File: src/rtl/uart_rx_fifo.sv
// Receive-side byte FIFO between a UART receiver and its consumer.
// It has a registered read port and a sticky flag that records dropped bytes.
module uart_rx_fifo #(
    parameter int DEPTH  = 16,
    parameter int ADDR_W = 4
) (
    input  logic              i_clk,
    input  logic              i_rst,
    input  logic [7:0]        i_rx_byte,
    input  logic              i_rx_hs,
    input  logic              i_rd_en,
    input  logic              i_clr_ovf,
    output logic [7:0]        o_rd_data,
    output logic              o_rd_valid,
    output logic              o_empty,
    output logic              o_full,
    output logic [ADDR_W:0]   o_count,
    output logic              o_overflow
);

    localparam logic [ADDR_W:0]   FULL_CNT = (ADDR_W + 1)'(DEPTH);
    localparam logic [ADDR_W:0]   CNT_ONE  = (ADDR_W + 1)'(1);
    localparam logic [ADDR_W-1:0] PTR_ONE  = ADDR_W'(1);

    logic [7:0]        mem [DEPTH];

    logic [ADDR_W-1:0] wr_ptr_q, wr_ptr_d;
    logic [ADDR_W-1:0] rd_ptr_q, rd_ptr_d;
    logic [ADDR_W:0]   count_q, count_d;
    logic              empty_q, empty_d;
    logic              full_q, full_d;
    logic              ovf_q, ovf_d;
    logic [7:0]        rd_data_q, rd_data_d;
    logic              rd_valid_q, rd_valid_d;

    logic              rd_acc_s;
    logic              wr_acc_s;
    logic              drop_s;

    // Accept/drop decisions; a read frees the slot a same-cycle write needs when full.
    always_comb begin
        rd_acc_s = 1'b0;
        wr_acc_s = 1'b0;
        drop_s   = 1'b0;
        if (i_rd_en && !empty_q) begin
            rd_acc_s = 1'b1;
        end else begin
            rd_acc_s = 1'b0;
        end
        if (i_rx_hs && (!full_q || rd_acc_s)) begin
            wr_acc_s = 1'b1;
        end else begin
            wr_acc_s = 1'b0;
        end
        if (i_rx_hs && !wr_acc_s) begin
            drop_s = 1'b1;
        end else begin
            drop_s = 1'b0;
        end
    end

    // Next-state for pointers, occupancy, flags and the read port.
    always_comb begin
        wr_ptr_d   = wr_ptr_q;
        rd_ptr_d   = rd_ptr_q;
        count_d    = count_q;
        ovf_d      = ovf_q;
        rd_data_d  = rd_data_q;
        rd_valid_d = 1'b0;

        if (wr_acc_s) begin
            wr_ptr_d = wr_ptr_q + PTR_ONE;
        end else begin
            wr_ptr_d = wr_ptr_q;
        end

        if (rd_acc_s) begin
            rd_ptr_d   = rd_ptr_q + PTR_ONE;
            rd_data_d  = mem[rd_ptr_q];
            rd_valid_d = 1'b1;
        end else begin
            rd_ptr_d   = rd_ptr_q;
            rd_data_d  = rd_data_q;
            rd_valid_d = 1'b0;
        end

        case ({wr_acc_s, rd_acc_s})
            2'b10:   count_d = count_q + CNT_ONE;
            2'b01:   count_d = count_q - CNT_ONE;
            default: count_d = count_q;
        endcase

        // A drop in the same cycle as a clear leaves the flag set.
        if (drop_s) begin
            ovf_d = 1'b1;
        end else if (i_clr_ovf) begin
            ovf_d = 1'b0;
        end else begin
            ovf_d = ovf_q;
        end

        empty_d = (count_d == {(ADDR_W + 1){1'b0}});
        full_d  = (count_d == FULL_CNT);
    end

    // Control and output registers; reset clears them immediately.
    always_ff @(posedge i_clk or posedge i_rst) begin
        if (i_rst) begin
            wr_ptr_q   <= {ADDR_W{1'b0}};
            rd_ptr_q   <= {ADDR_W{1'b0}};
            count_q    <= {(ADDR_W + 1){1'b0}};
            empty_q    <= 1'b1;
            full_q     <= 1'b0;
            ovf_q      <= 1'b0;
            rd_data_q  <= 8'h00;
            rd_valid_q <= 1'b0;
        end else begin
            wr_ptr_q   <= wr_ptr_d;
            rd_ptr_q   <= rd_ptr_d;
            count_q    <= count_d;
            empty_q    <= empty_d;
            full_q     <= full_d;
            ovf_q      <= ovf_d;
            rd_data_q  <= rd_data_d;
            rd_valid_q <= rd_valid_d;
        end
    end

    // Storage array; its contents survive reset and are discarded by the pointer clear.
    always_ff @(posedge i_clk) begin
        if (wr_acc_s) begin
            mem[wr_ptr_q] <= i_rx_byte;
        end
    end

    assign o_rd_data  = rd_data_q;
    assign o_rd_valid = rd_valid_q;
    assign o_empty    = empty_q;
    assign o_full     = full_q;
    assign o_count    = count_q;
    assign o_overflow = ovf_q;

endmodule

File: config.mk
export PLATFORM = asap7
export DESIGN_NAME = uart_rx_fifo
export DESIGN_NICKNAME = d
export VERILOG_FILES = /design/src/rtl/uart_rx_fifo.sv
export SDC_FILE = /design/constraint.sdc
export NUM_CORES = 1
export LEC_CHECK = 0
export BUFFER_PORTS_ARGS = -buffer_cell BUFx2_ASAP7_75t_R
export CAP_MARGIN = 20
export CORE_ASPECT_RATIO = 1.2
export CORE_UTILIZATION = 39
export CORNER = BC
export CTS_BUF_LIST = BUFx2_ASAP7_75t_R
export CTS_CLUSTER_DIAMETER = 10
export DETAILED_ROUTE_END_ITERATION = 8
export PLACE_DENSITY_LB_ADDON = 0.25
export SYNTH_ARGS = -nofsm -noshare
export SYNTH_HDL_FRONTEND = slang
export SYNTH_SLANG_ARGS = --single-unit
File: constraint.sdc
# times in ps, capacitances in fF
create_clock -name i_clk -period 240 [get_ports i_clk]
set_input_delay 0 -clock i_clk [delete_from_list [all_inputs] [get_ports i_clk]]
set_output_delay 0 -clock i_clk [all_outputs]
set_load 5 [all_outputs]
* Word level (Yosys, flattened, before mapping) *
Memory sizes are Yosys's and may differ from the RTL's. A register that Yosys moved wholly into a read port is not among the register bits.
Cells that the tools add are included.
Widths: inputs -> output; s select.

cells by class
  reductions and logical operators = 9
  order comparisons = 0
  shift operators = 0
  bitwise logic cells = 0
  equal/unequal tests = 3
  multiply operators = 0
  mux-type cells = 9
  divide/modulo/power cells = 0
  $add $sub $neg = 4

operator list
  operator             number
  $pmux 5 s2           1
  $add 4x1->4 const B  2
  $mux 1               8
  $add 5x1->5 const B  1
  $eq 5x5->1 const B   1
  $logic_not 5->1      1
  $sub 5x1->5 const B  1
  $logic_and 1x1->1    3
  $logic_not 1->1      3
  $eq 2x1->1 const B   1
  $eq 2x2->1 const B   1
  $reduce_bool 2->1    1
  $logic_or 1x1->1     1

storage, ports and cells
  memory bits (writable) = 128
  bits in registers = 17
  output and inout bits = 17
  bits of input ports = 13
  memory bits (read-only) = 0
  word-level logic and storage cells = 33
  bits in latches = 0
  memories kept = 1

memory list
  name  depth  width  read ports  clocked after memory_dff  wr ports  line  text
  mem   16     8      1           1                         1         25    logic [7:0] mem [DEPTH];

* Depth between registers and ports, before layout *
Gate-level depths: netlist (run 1).

  depth in word-level cells = 10
  gate-level depth with buffers = 10
  gate-level depth less buffers = 10

* Least setup slack after synthesis (run 1) *
No wires, ideal clock.

  path type = reg-to-reg
  start = register empty_q (netlist: o_empty)
  end = register full_q (netlist: o_full)
  data required time = 225.2 ps
  setup time = 14.8 ps
  buffers on the path = 0
  period minus slack after synthesis = 232.8 ps
  data arrival time = 217.9 ps
  path slack = 7.2 ps
  stages on the path, launching flop included = 11
  path through = DFFASRHQNx1 > NAND2x2 > INVx2 > AND2x2 > FAx1 > OR3x1 > INVx1 > AO32x1 > XNOR2x2 > INVx2 > AND3x1

between the ends
  cells in the longest elaborated chain, start to end = 9
  elaborated cells on any way between the ends = 10
  those cells by class = eq/ne (3); mux (3); reduce/logical (4)

ends and longest elaborated chain
  item                                      line  text
  start, declared                           30    logic empty_q, empty_d;
  start signal, assigned                    121   empty_q <= empty_d;
  $logic_not 1->1 *                         45    if (i_rd_en && !empty_q) begin
  $logic_and 1x1->1 *                       45
  $mux 1 *                                  45
  $logic_or 1x1->1                          50    if (i_rx_hs && (!full_q || rd_acc_s)) begin
  $logic_and 1x1->1                         50
  $mux 1                                    50
  $eq 2x1->1 or $eq 2x2->1 (tied branches)  87    case ({wr_acc_s, rd_acc_s})
  $pmux 5 s2 *                              87
  via count_d[4]                            29    logic [ADDR_W:0] count_q, count_d;
  $eq 5x5->1 *                              103   full_d = (count_d == FULL_CNT);
  via full_d                                31    logic full_q, full_d;
  end signal, assigned                      122   full_q <= full_d;
  end, declared                             31

Mark *: on every way through the listed nets, which the timed path passes. The rest lies on a longest branch.
A chain may end at the register's enable or synchronous reset.

* Worst setup path in the final report (run 1) *
  start = register empty_q (netlist: o_empty)
  end = memory mem[11][7]

between the ends
  cells in the longest elaborated chain, start to end = 8

ends and longest elaborated chain
  item                          line  text
  $logic_not 1->1               45
  $logic_and 1x1->1             45
  $mux 1                        45
  $logic_or 1x1->1              50
  $logic_and 1x1->1             50
  $mux 1                        50
  $mux 1                        131   if (wr_acc_s) begin
  $mux 1 (not written as such)  132   mem[wr_ptr_q] <= i_rx_byte;
  end, declared                 25

No other way between the ends.

==> reports/metrics.cfg, run 1 <==
[timing]
worst_slew_pin_slew_ps = 110
setup_slack_ps = 13.1
hold_slack_ps = 5.46
fin_crit_ps = 227
max_slew_margin = 0.657
fin_tns_setup_ps = 0
setup_viol = 0
fin_worst_skew_ps = 6.36
fmax_mhz = 4410
drv_slew = 0
finalHoldViolCount = 0
rsz0062_at_grt = false
finalCritPeriodShare = 0.945

[logic_synthesis]
synth-seq-cells = 153
seq_area_frac_synth = 0.452
yosysWarnings = 1
synth_top_area_frac = 0.361
syn_area_per_cell_sq_um = 0.136
ys_types = 37
synthesis.instances = 761
yosys-top-cells-area = DFFHQNx1 36%, AO21x1 11%, DFFASRHQNx1 9.2%, OA21x2 6.5%, NAND2x1 6.1%
synth.cell_area_sq_um = 104
synth_top_cell_by_area = DFFHQNx1

[critical_path]
critPathArrivalTime_ps = 283
cp_cell_sequence = BUFx3 > AOI21x1 > OR4x2 > OR3x1 > BUFx3 > NAND2x1 > OA21x2 > BUFx2
cp_slowest_cell = DFFASRHQNx1
critPathRequiredTime_ps = 296
startpoint_type = flop
cp-startpoint = o_empty
cp_slowest_stage_delay_ps = 53
path_max_fanout = 16
critPathMostFrequentCell = BUFx3
path_class = reg -> reg
endpoint_kind = flop
reg2reg_from = o_empty

[grt]
grt_max_degree = 53
grt_most_used_layer = M2
m3_usage = 0.164
grt_util_m4 = 0.0195
grt_usage = 0.0798
grt_pass1_vias = 6123
grt_use_m2 = 0.185
grt_pass1_wl_um = 3310
overflow = 0

[power]
max-vdd-ir-drop_v = 0.00878
p_total_mw = 5.12
power_density_nw_per_um2 = 45000
leakage_nw = 64.9

[cells_and_area]
final_cell_count_no_fill = 998
antenna_cells = 0
seq_area_sq_um = 46.8
syn2layout_area_growth_pct = 9.98
drive_above_1_share = 0.361
multi_input_area_sq_um = 48.8
design_area_sq_um = 114
final_nets = 869
n_fill_cell = 1292
utilization = 0.439

[drt]
drc_errors = 0
wl_per_cell_um = 2.16
drt_iter0_drc = 131
drt_first_pass_iters = 4
vias = 6892
wl_um = 2160
postRouteAntennaNets = 0
vias_per_cell = 6.91

[cts]
clkTransAtPathRegs_ps = 36
cts_setup_buffers = 0
htree_levels = 4
cts_made_buffers = 17
cts_root_buffer = BUFx2
cts_tree = done
postCtsHoldBufs = 52
insertion_delay_ps = 64
clockBufferDepth = 2
clkSinkCount = 153
cts_resized = 0

[placed_design]
hpwl_um = 1360
pre_cts_slack_ps = 21.0
placed_cell_area_sq_um = 107
placed_cells = 914
gp_congestion = 0.554
io_buffers = 29

[die]
core_sq_um = 260
std_cell_rows = 65
start_util = 0.399
die_h_um = 19.8
die_x_um = 16.9
io_pins = 30
dieArea_sq_um = 335

[run]
maxCapViolCount = 0

[hold_path]
hold_class = in -> reg
hp-start = i_rx_byte[5]

[run_status]
status = completed

power breakdown:
group / internal (mW) / switching [mW] / leakage [nW]
combinational: 1.31 / 1.10 / 41.2
sequential: 1.82 / 0.331 / 21.8
clock: 0.148 / 0.411 / 1.89
total: 3.28 / 1.84 / 64.9
critical path, delay by kind of cell (launching register included):
kind	cells	cell delay, ps
buf+inv	3	54
simple gates	3	77
flops	1	53
compound gates	2	26
final timing paths:
kind	slack (ps)	cells past startpoint	end
worst max register to register	13	8	mem[11][7]
min in group asynchronous	13	8	o_rd_data[7]
worst min register to register	36	1	mem[7][3]
max in group asynchronous	195	8	o_empty
worst max-delay path	13	8	mem[11][7]
worst min-delay path	5	5	mem[10][5]
flip-flops by register name, indices dropped and copies added (netlist names):
| signal | count |
|---|---|
| o_rd_valid | 1 |
| o_full | 1 |
| rd_ptr_q | 4 |
| o_overflow | 1 |
| o_empty | 1 |
| wr_ptr_q | 4 |
| mem | 128 |
| o_count | 5 |
| o_rd_data | 8 |
synth_stat cells:
cell type,number
AND2x2,71
AND2x4,2
AND3x1,31
AND4x1,2
AND4x2,3
AND5x1,1
AO21x1,134
AO21x2,6
AO221x1,16
AO222x2,8
AO32x1,2
AOI211x1,1
AOI21x1,1
BUFx12f,6
BUFx2,31
BUFx3,9
BUFx4f,1
BUFx6f,6
DFFASRHQNx1,25
DFFHQNx1,128
FAx1,1
INVx1,47
INVx2,3
NAND2x1,72
NAND2x2,1
NOR2x1,51
NOR3x1,1
OA21x2,66
OA22x2,6
OAI21x1,10
OAI22x1,2
OR2x2,2
OR3x1,4
OR4x1,1
OR4x2,1
TIEHIx1,1
XNOR2x2,8
layout make-up:
type	instances	share of cell area
clock buffers	17	0.0109
clock inverters	15	0.0166
inverters	50	0.0196
multi-input cells	504	0.429
flip-flops and latches	153	0.411
well taps	130	0.0333
tie cells	25	0.00960
repair buffers	104	0.0700
routing by layer:
metal	up-vias	share of wire	wire (um)
M3	253	0.50	1080
M1	2725	-	-
M6	0	0	0
M4	35	0.061	132
M7	-	0	0
M5	0	0.019	40
M2	3879	0.42	901
cells by family (layout without fill, tap and decap cells):
group / count (synthesis) / count (layout) / synth area share
other: 1 / 25 / 0.000422
AND/OR/NAND/NOR: 243 / 243 / 0.210
adder cells (fa/ha/maj): 1 / 1 / 0.00197
XOR/XNOR: 8 / 8 / 0.0124
AO/OA/AOI/OAI: 252 / 252 / 0.248
flip-flops: 153 / 153 / 0.452
buffers and inverters: 103 / 186 / 0.0758
cell usage in the layout, fill, tap and decap left out, types with 2 or more instances in the layout:
cell type | synthesis | final
AO32x1 | 2 | 2
XNOR2x2 | 8 | 8
DFFASRHQNx1 | 25 | 25
OA21x2 | 66 | 66
AND2x4 | 2 | 2
INVx4 | 0 | 4
AND4x2 | 3 | 3
DFFHQNx1 | 128 | 128
INVx1 | 47 | 47
AO222x2 | 8 | 8
BUFx2 | 31 | 98
AO221x1 | 16 | 16
OA22x2 | 6 | 6
INVx2 | 3 | 5
OR3x1 | 4 | 4
AO21x2 | 6 | 6
TIEHIx1 | 1 | 25
AND4x1 | 2 | 2
INVx6 | 0 | 5
OR2x2 | 2 | 2
BUFx3 | 9 | 22
NOR2x1 | 51 | 51
NAND2x1 | 72 | 72
AND2x2 | 71 | 71
AND3x1 | 31 | 31
OAI22x1 | 2 | 2
AO21x1 | 134 | 134
OAI21x1 | 10 | 10
Note: power is estimated with default switching activity, not from simulation.
==> inputs of run 2 (changes only) <==
--- a/config.mk
+++ b/config.mk
@@ -14,6 +14,7 @@
 export CTS_CLUSTER_DIAMETER = 10
 export DETAILED_ROUTE_END_ITERATION = 8
 export PLACE_DENSITY_LB_ADDON = 0.25
+export REMOVE_ABC_BUFFERS = 1
 export SYNTH_ARGS = -nofsm -noshare
 export SYNTH_HDL_FRONTEND = slang
 export SYNTH_SLANG_ARGS = --single-unit
==> reports/metrics.cfg, run 2 (synthesis results as in run 1) <==
[cts]
clockBufferDepth = 2
htree_levels = 4
cts_made_buffers = 17
clkTransAtPathRegs_ps = 34
cts_resized = 0
insertion_delay_ps = 63
cts_tree = done
cts_root_buffer = BUFx2
clkSinkCount = 153

[power]
p_int_mw = 3.28
leakage_nw = 64.9
seqPwrFrac = 0.422
comb_power_share = 0.474
max-vdd-ir-drop_v = 0.0103
clockPowerShare = 0.104
swShare = 0.357
power_density_nw_per_um2 = 44900
switching_power_mw = 1.82

[cells_and_area]
drive_above_1_share = 0.361
final_nets = 870
antenna_cells = 0
largest_register = mem
syn2layout_area_growth_pct = 9.76
layout_common_cells = 134 x AO21x1, 128 x DFFHQNx1, 99 x BUFx2
final_common_cell = AO21x1
largest_reg_flops = 128
design_area_sq_um = 114

[drt]
drc_errors = 0
wl_per_cell_um = 2.15
vias_per_cell = 6.93
wl_um = 2150
drt_first_pass_iters = 4
drt_iter0_drc = 129
postRouteAntennaNets = 0
vias = 6925

[hold_path]
hold_class = in -> reg
hp-start = i_rx_byte[2]
worstHoldPathCells = 5
hold_end = mem[2][2]

[timing]
fmax_mhz = 4390
fin_crit_ps = 228
setup_viol = 0
finalCritPeriodShare = 0.948
rsz0062_at_grt = false
worst_slew_pin_slew_ps = 106
hold_slack_ps = 5.25
max_slew_margin = 0.669
finalHoldViolCount = 0
drv_slew = 0
fin_worst_skew_ps = 5.98

[grt]
grt_pass1_vias = 6246
grt_max_degree = 41
grt_usage = 0.0809
overflow = 0
grt_pass1_wl_um = 3360

[critical_path]
path_class = reg -> reg
r2r_slack_ps = 12
path_max_fanout = 16
critPathRequiredTime_ps = 295
startpoint_type = flop
rr_endpoint = mem[2][4]
reg2reg_from = o_empty
endpoint_kind = flop
critPathArrivalTime_ps = 283
rr_worst_depth = 7

[run_status]
status = completed

[die]
die_x_um = 16.9
dieArea_sq_um = 335
die_h_um = 19.8
core_sq_um = 260
start_util = 0.399
std_cell_rows = 65
io_pins = 30

[run]
maxCapViolCount = 0

[placed_design]
hpwl_um = 1390
gp_congestion = 0.544
io_buffers = 29
placed_cell_area_sq_um = 107

==> run 2: what timing repair did <==
item / CTS / global route
hold endpoints to repair: 175 / 0
hold buffers: 52 / 0
setup buffers: 0 / 0
==> run 2: worst max-delay path by stage <==
stage	cells after the start	startpoint	to	slack [ps]
after CTS	8	o_empty	mem[11][7]	15
final	7	o_empty	mem[2][4]	12
after floorplan	5	rd_ptr_q[0]	o_rd_data[2]	-181
after global routing	7	o_empty	mem[2][4]	6
after global placement	10	o_empty	o_full	23
after detailed placement	10	o_empty	o_full	22
==> run 2: cell type report <==
class	count	area, sq um
fillers	1336	146
multi-input cells	504	48.8
flip-flops and latches	153	46.8
repair buffers	105	8.12
well taps	130	3.79
inverters	50	2.23
clock inverters	14	1.44
clock buffers	18	1.31
tie cells	25	1.09
==> run 2: power groups by stage <==
stage                     logic [mW]  registers [mW]  clock network (mW)
after floorplan                 1.99            2.22                   0
after global placement          2.37            2.19                   0
after detailed placement        2.37            2.20                   0
after CTS                       2.43            2.15               0.538
after global routing            2.53            2.18               0.564
final                           2.42            2.15               0.529
==> run 2: metrics by stage <==
stage / TNS [ps] / util / power, mW / setup slack, ps / cells
6_report: 0 / 0.438 / 5.10 / 12.5 / 999
5_1_grt: 0 / 0.438 / 5.28 / 6.14 / 999
4_1_cts: 0 / 0.438 / 5.12 / 14.9 / 999
3_5_place_dp: 0 / 0.412 / 4.57 / 21.6 / 915
3_3_place_gp: 0 / 0.412 / 4.56 / 22.8 / 915
2_1_floorplan: -1901 / - / 4.20 / -181 / 732
==> run 2: routing by layer <==
layer  wire length, um  GRT usage
M7                   0          0
M6                   0          0
M5                  27     0.0164
M4                 146     0.0191
M3                1070      0.165
M2                 899      0.193
==> run 2: worst max-delay path: stages (launching register included) <==
cell and delay, ps:
DFFASRHQNx1 53, BUFx3 20, AO21x2 19, AND4x2 35, NAND2x1 38, NAND2x1 18, OA21x2 18, BUFx2 13
==> inputs of run 3 (changes only) <==
--- a/config.mk
+++ b/config.mk
@@ -10,9 +10,10 @@
 export CORE_ASPECT_RATIO = 1.2
 export CORE_UTILIZATION = 39
 export CORNER = BC
-export CTS_BUF_LIST = BUFx2_ASAP7_75t_R
+export CTS_BUF_LIST = BUFx8_ASAP7_75t_R
 export CTS_CLUSTER_DIAMETER = 10
 export DETAILED_ROUTE_END_ITERATION = 8
+export MAX_ROUTING_LAYER = M5
 export PLACE_DENSITY_LB_ADDON = 0.25
 export REMOVE_ABC_BUFFERS = 1
 export SYNTH_ARGS = -nofsm -noshare
==> reports/metrics.cfg, run 3 (synthesis results as in run 1) <==
[drt]
drt_first_pass_iters = 4
vias = 6806
vias_per_cell = 6.92
wl_per_cell_um = 2.25
wl_um = 2210
drc_errors = 0
wl_m2_um = 947
drt_iter0_drc = 133
postRouteAntennaNets = 0
m3RoutedLength_um = 1110
wl_m4_um = 129

[die]
start_util = 0.399
std_cell_rows = 65
die_h_um = 19.8
io_pins = 30
die_x_um = 16.9
core_sq_um = 260
dieArea_sq_um = 335

[placed_design]
io_buffers = 29
gp_congestion = 0.593
hpwl_um = 1400
pre_cts_slack_ps = 21.5
placed_cell_area_sq_um = 107

[run]
maxCapViolCount = 0

[grt]
grt_max_degree = 41
grt_usage = 0.108
grt_pass1_wl_um = 3420
overflow = 0
grt_pass1_vias = 6150

[critical_path]
cp_slowest_stage_delay_ps = 49
r2r_slack_ps = 17
critPathArrivalTime_ps = 257
cp_top_family = simple AND/OR/NAND/NOR gates
path_class = reg -> reg
endpoint_kind = flop
path_max_fanout = 4
critPathRequiredTime_ps = 274
cp-startpoint = o_empty
crit_buf_inv = 3
reg2reg_from = o_empty
cp_cell_sequence = NAND2x2 > INVx2 > AND2x2 > FAx1 > OR3x1 > INVx1 > AO32x1 > XNOR2x2 > INVx2 > AND3x1
critPathMostFrequentCell = INVx2
cp_slowest_cell = DFFASRHQNx1
startpoint_type = flop

[hold_path]
hp-start = i_rx_byte[2]
hold_class = in -> reg

[cells_and_area]
drive_above_1_share = 0.350
layout_common_cells = 134 x AO21x1, 128 x DFFHQNx1, 72 x NAND2x1
final_nets = 855
final_common_cell = AO21x1
largest_register = mem
utilization = 0.440
design_area_sq_um = 114
largest_reg_flops = 128
syn2layout_area_growth_pct = 10.3
antenna_cells = 0

[timing]
fin_tns_setup_ps = 0
setup_slack_ps = 17.4
fmax_mhz = 4490
setup_viol = 0
hold_slack_ps = 1.68
fin_crit_ps = 223
fin_worst_skew_ps = 4.22
worst_slew_pin_slew_ps = 106
finalHoldViolCount = 0
rsz0062_at_grt = false
drv_slew = 0
finalCritPeriodShare = 0.928
max_slew_margin = 0.669

[power]
leakage_nw = 65.9
power_density_nw_per_um2 = 46500
max-vdd-ir-drop_v = 0.0100

[cts]
clkTransAtPathRegs_ps = 14
cts_tree = done
cts_root_buffer = BUFx8
clkSinkCount = 153
insertion_delay_ps = 50
htree_levels = 4
cts_made_buffers = 17
clockBufferDepth = 2

[run_status]
status = completed

==> run 3: cell types whose count changed in the layout (fill, tap and decap cells not counted), sizes merged <==
cell  before  now
BUF      123  107
INV       63   64
==> run 3: what timing repair did <==
action                     CTS  global route
setup buffers                0             0
hold endpoints to repair   149             0
resized for setup            0             0
setup endpoints to repair    0             0
hold buffers                37             0
==> run 3: metal layers <==
layer,global-route usage,part of all wire,up-vias
M4,0.0190,0.058,29
M6,-,0,0
M1,-,-,2697
M2,0.198,0.43,3813
M7,-,0,-
M3,0.169,0.50,267
M5,0.0180,0.014,0
==> run 3: through the flow <==
stage / std cells / total power [mW]
after floorplan: 732 / 4.20
after global placement: 915 / 4.56
after detailed placement: 915 / 4.57
after CTS: 984 / 5.33
after global routing: 984 / 5.48
final: 984 / 5.31
==> run 3: power breakdown <==
group / leakage (nW) / internal, mW / switching [mW]
Combinational: 40.6 / 1.29 / 1.10
Sequential: 21.8 / 1.83 / 0.339
Clock: 3.51 / 0.356 / 0.401
==> run 3: final cells by class <==
type	instances	area [sq um]
Clock buffer	17	2.97
Multi-Input combinational cell	504	48.8
Timing Repair Buffer	90	7.03
Tie cell	25	1.09
Inverter	50	2.23
Clock inverter	15	1.47
Fill cell	1297	145
Sequential cell	153	46.8
Tap cell	130	3.79
==> run 3: worst register-to-register path: stages (launching register included) <==
cell and delay, ps:
DFFASRHQNx1 49, NAND2x2 9, INVx2 6, AND2x2 20
FAx1 23, OR3x1 25, INVx1 6, AO32x1 19
XNOR2x2 27, INVx2 6, AND3x1 17
==> run 3: final timing paths <==
check	endpoint	depth (start not counted)
worst max-delay path	o_full	10
worst min-delay path	mem[12][2]	4
worst max register to register	o_full	10
worst min register to register	mem[7][2]	1
max in group asynchronous	o_count[4]	7
min in group asynchronous	o_rd_data[0]	6
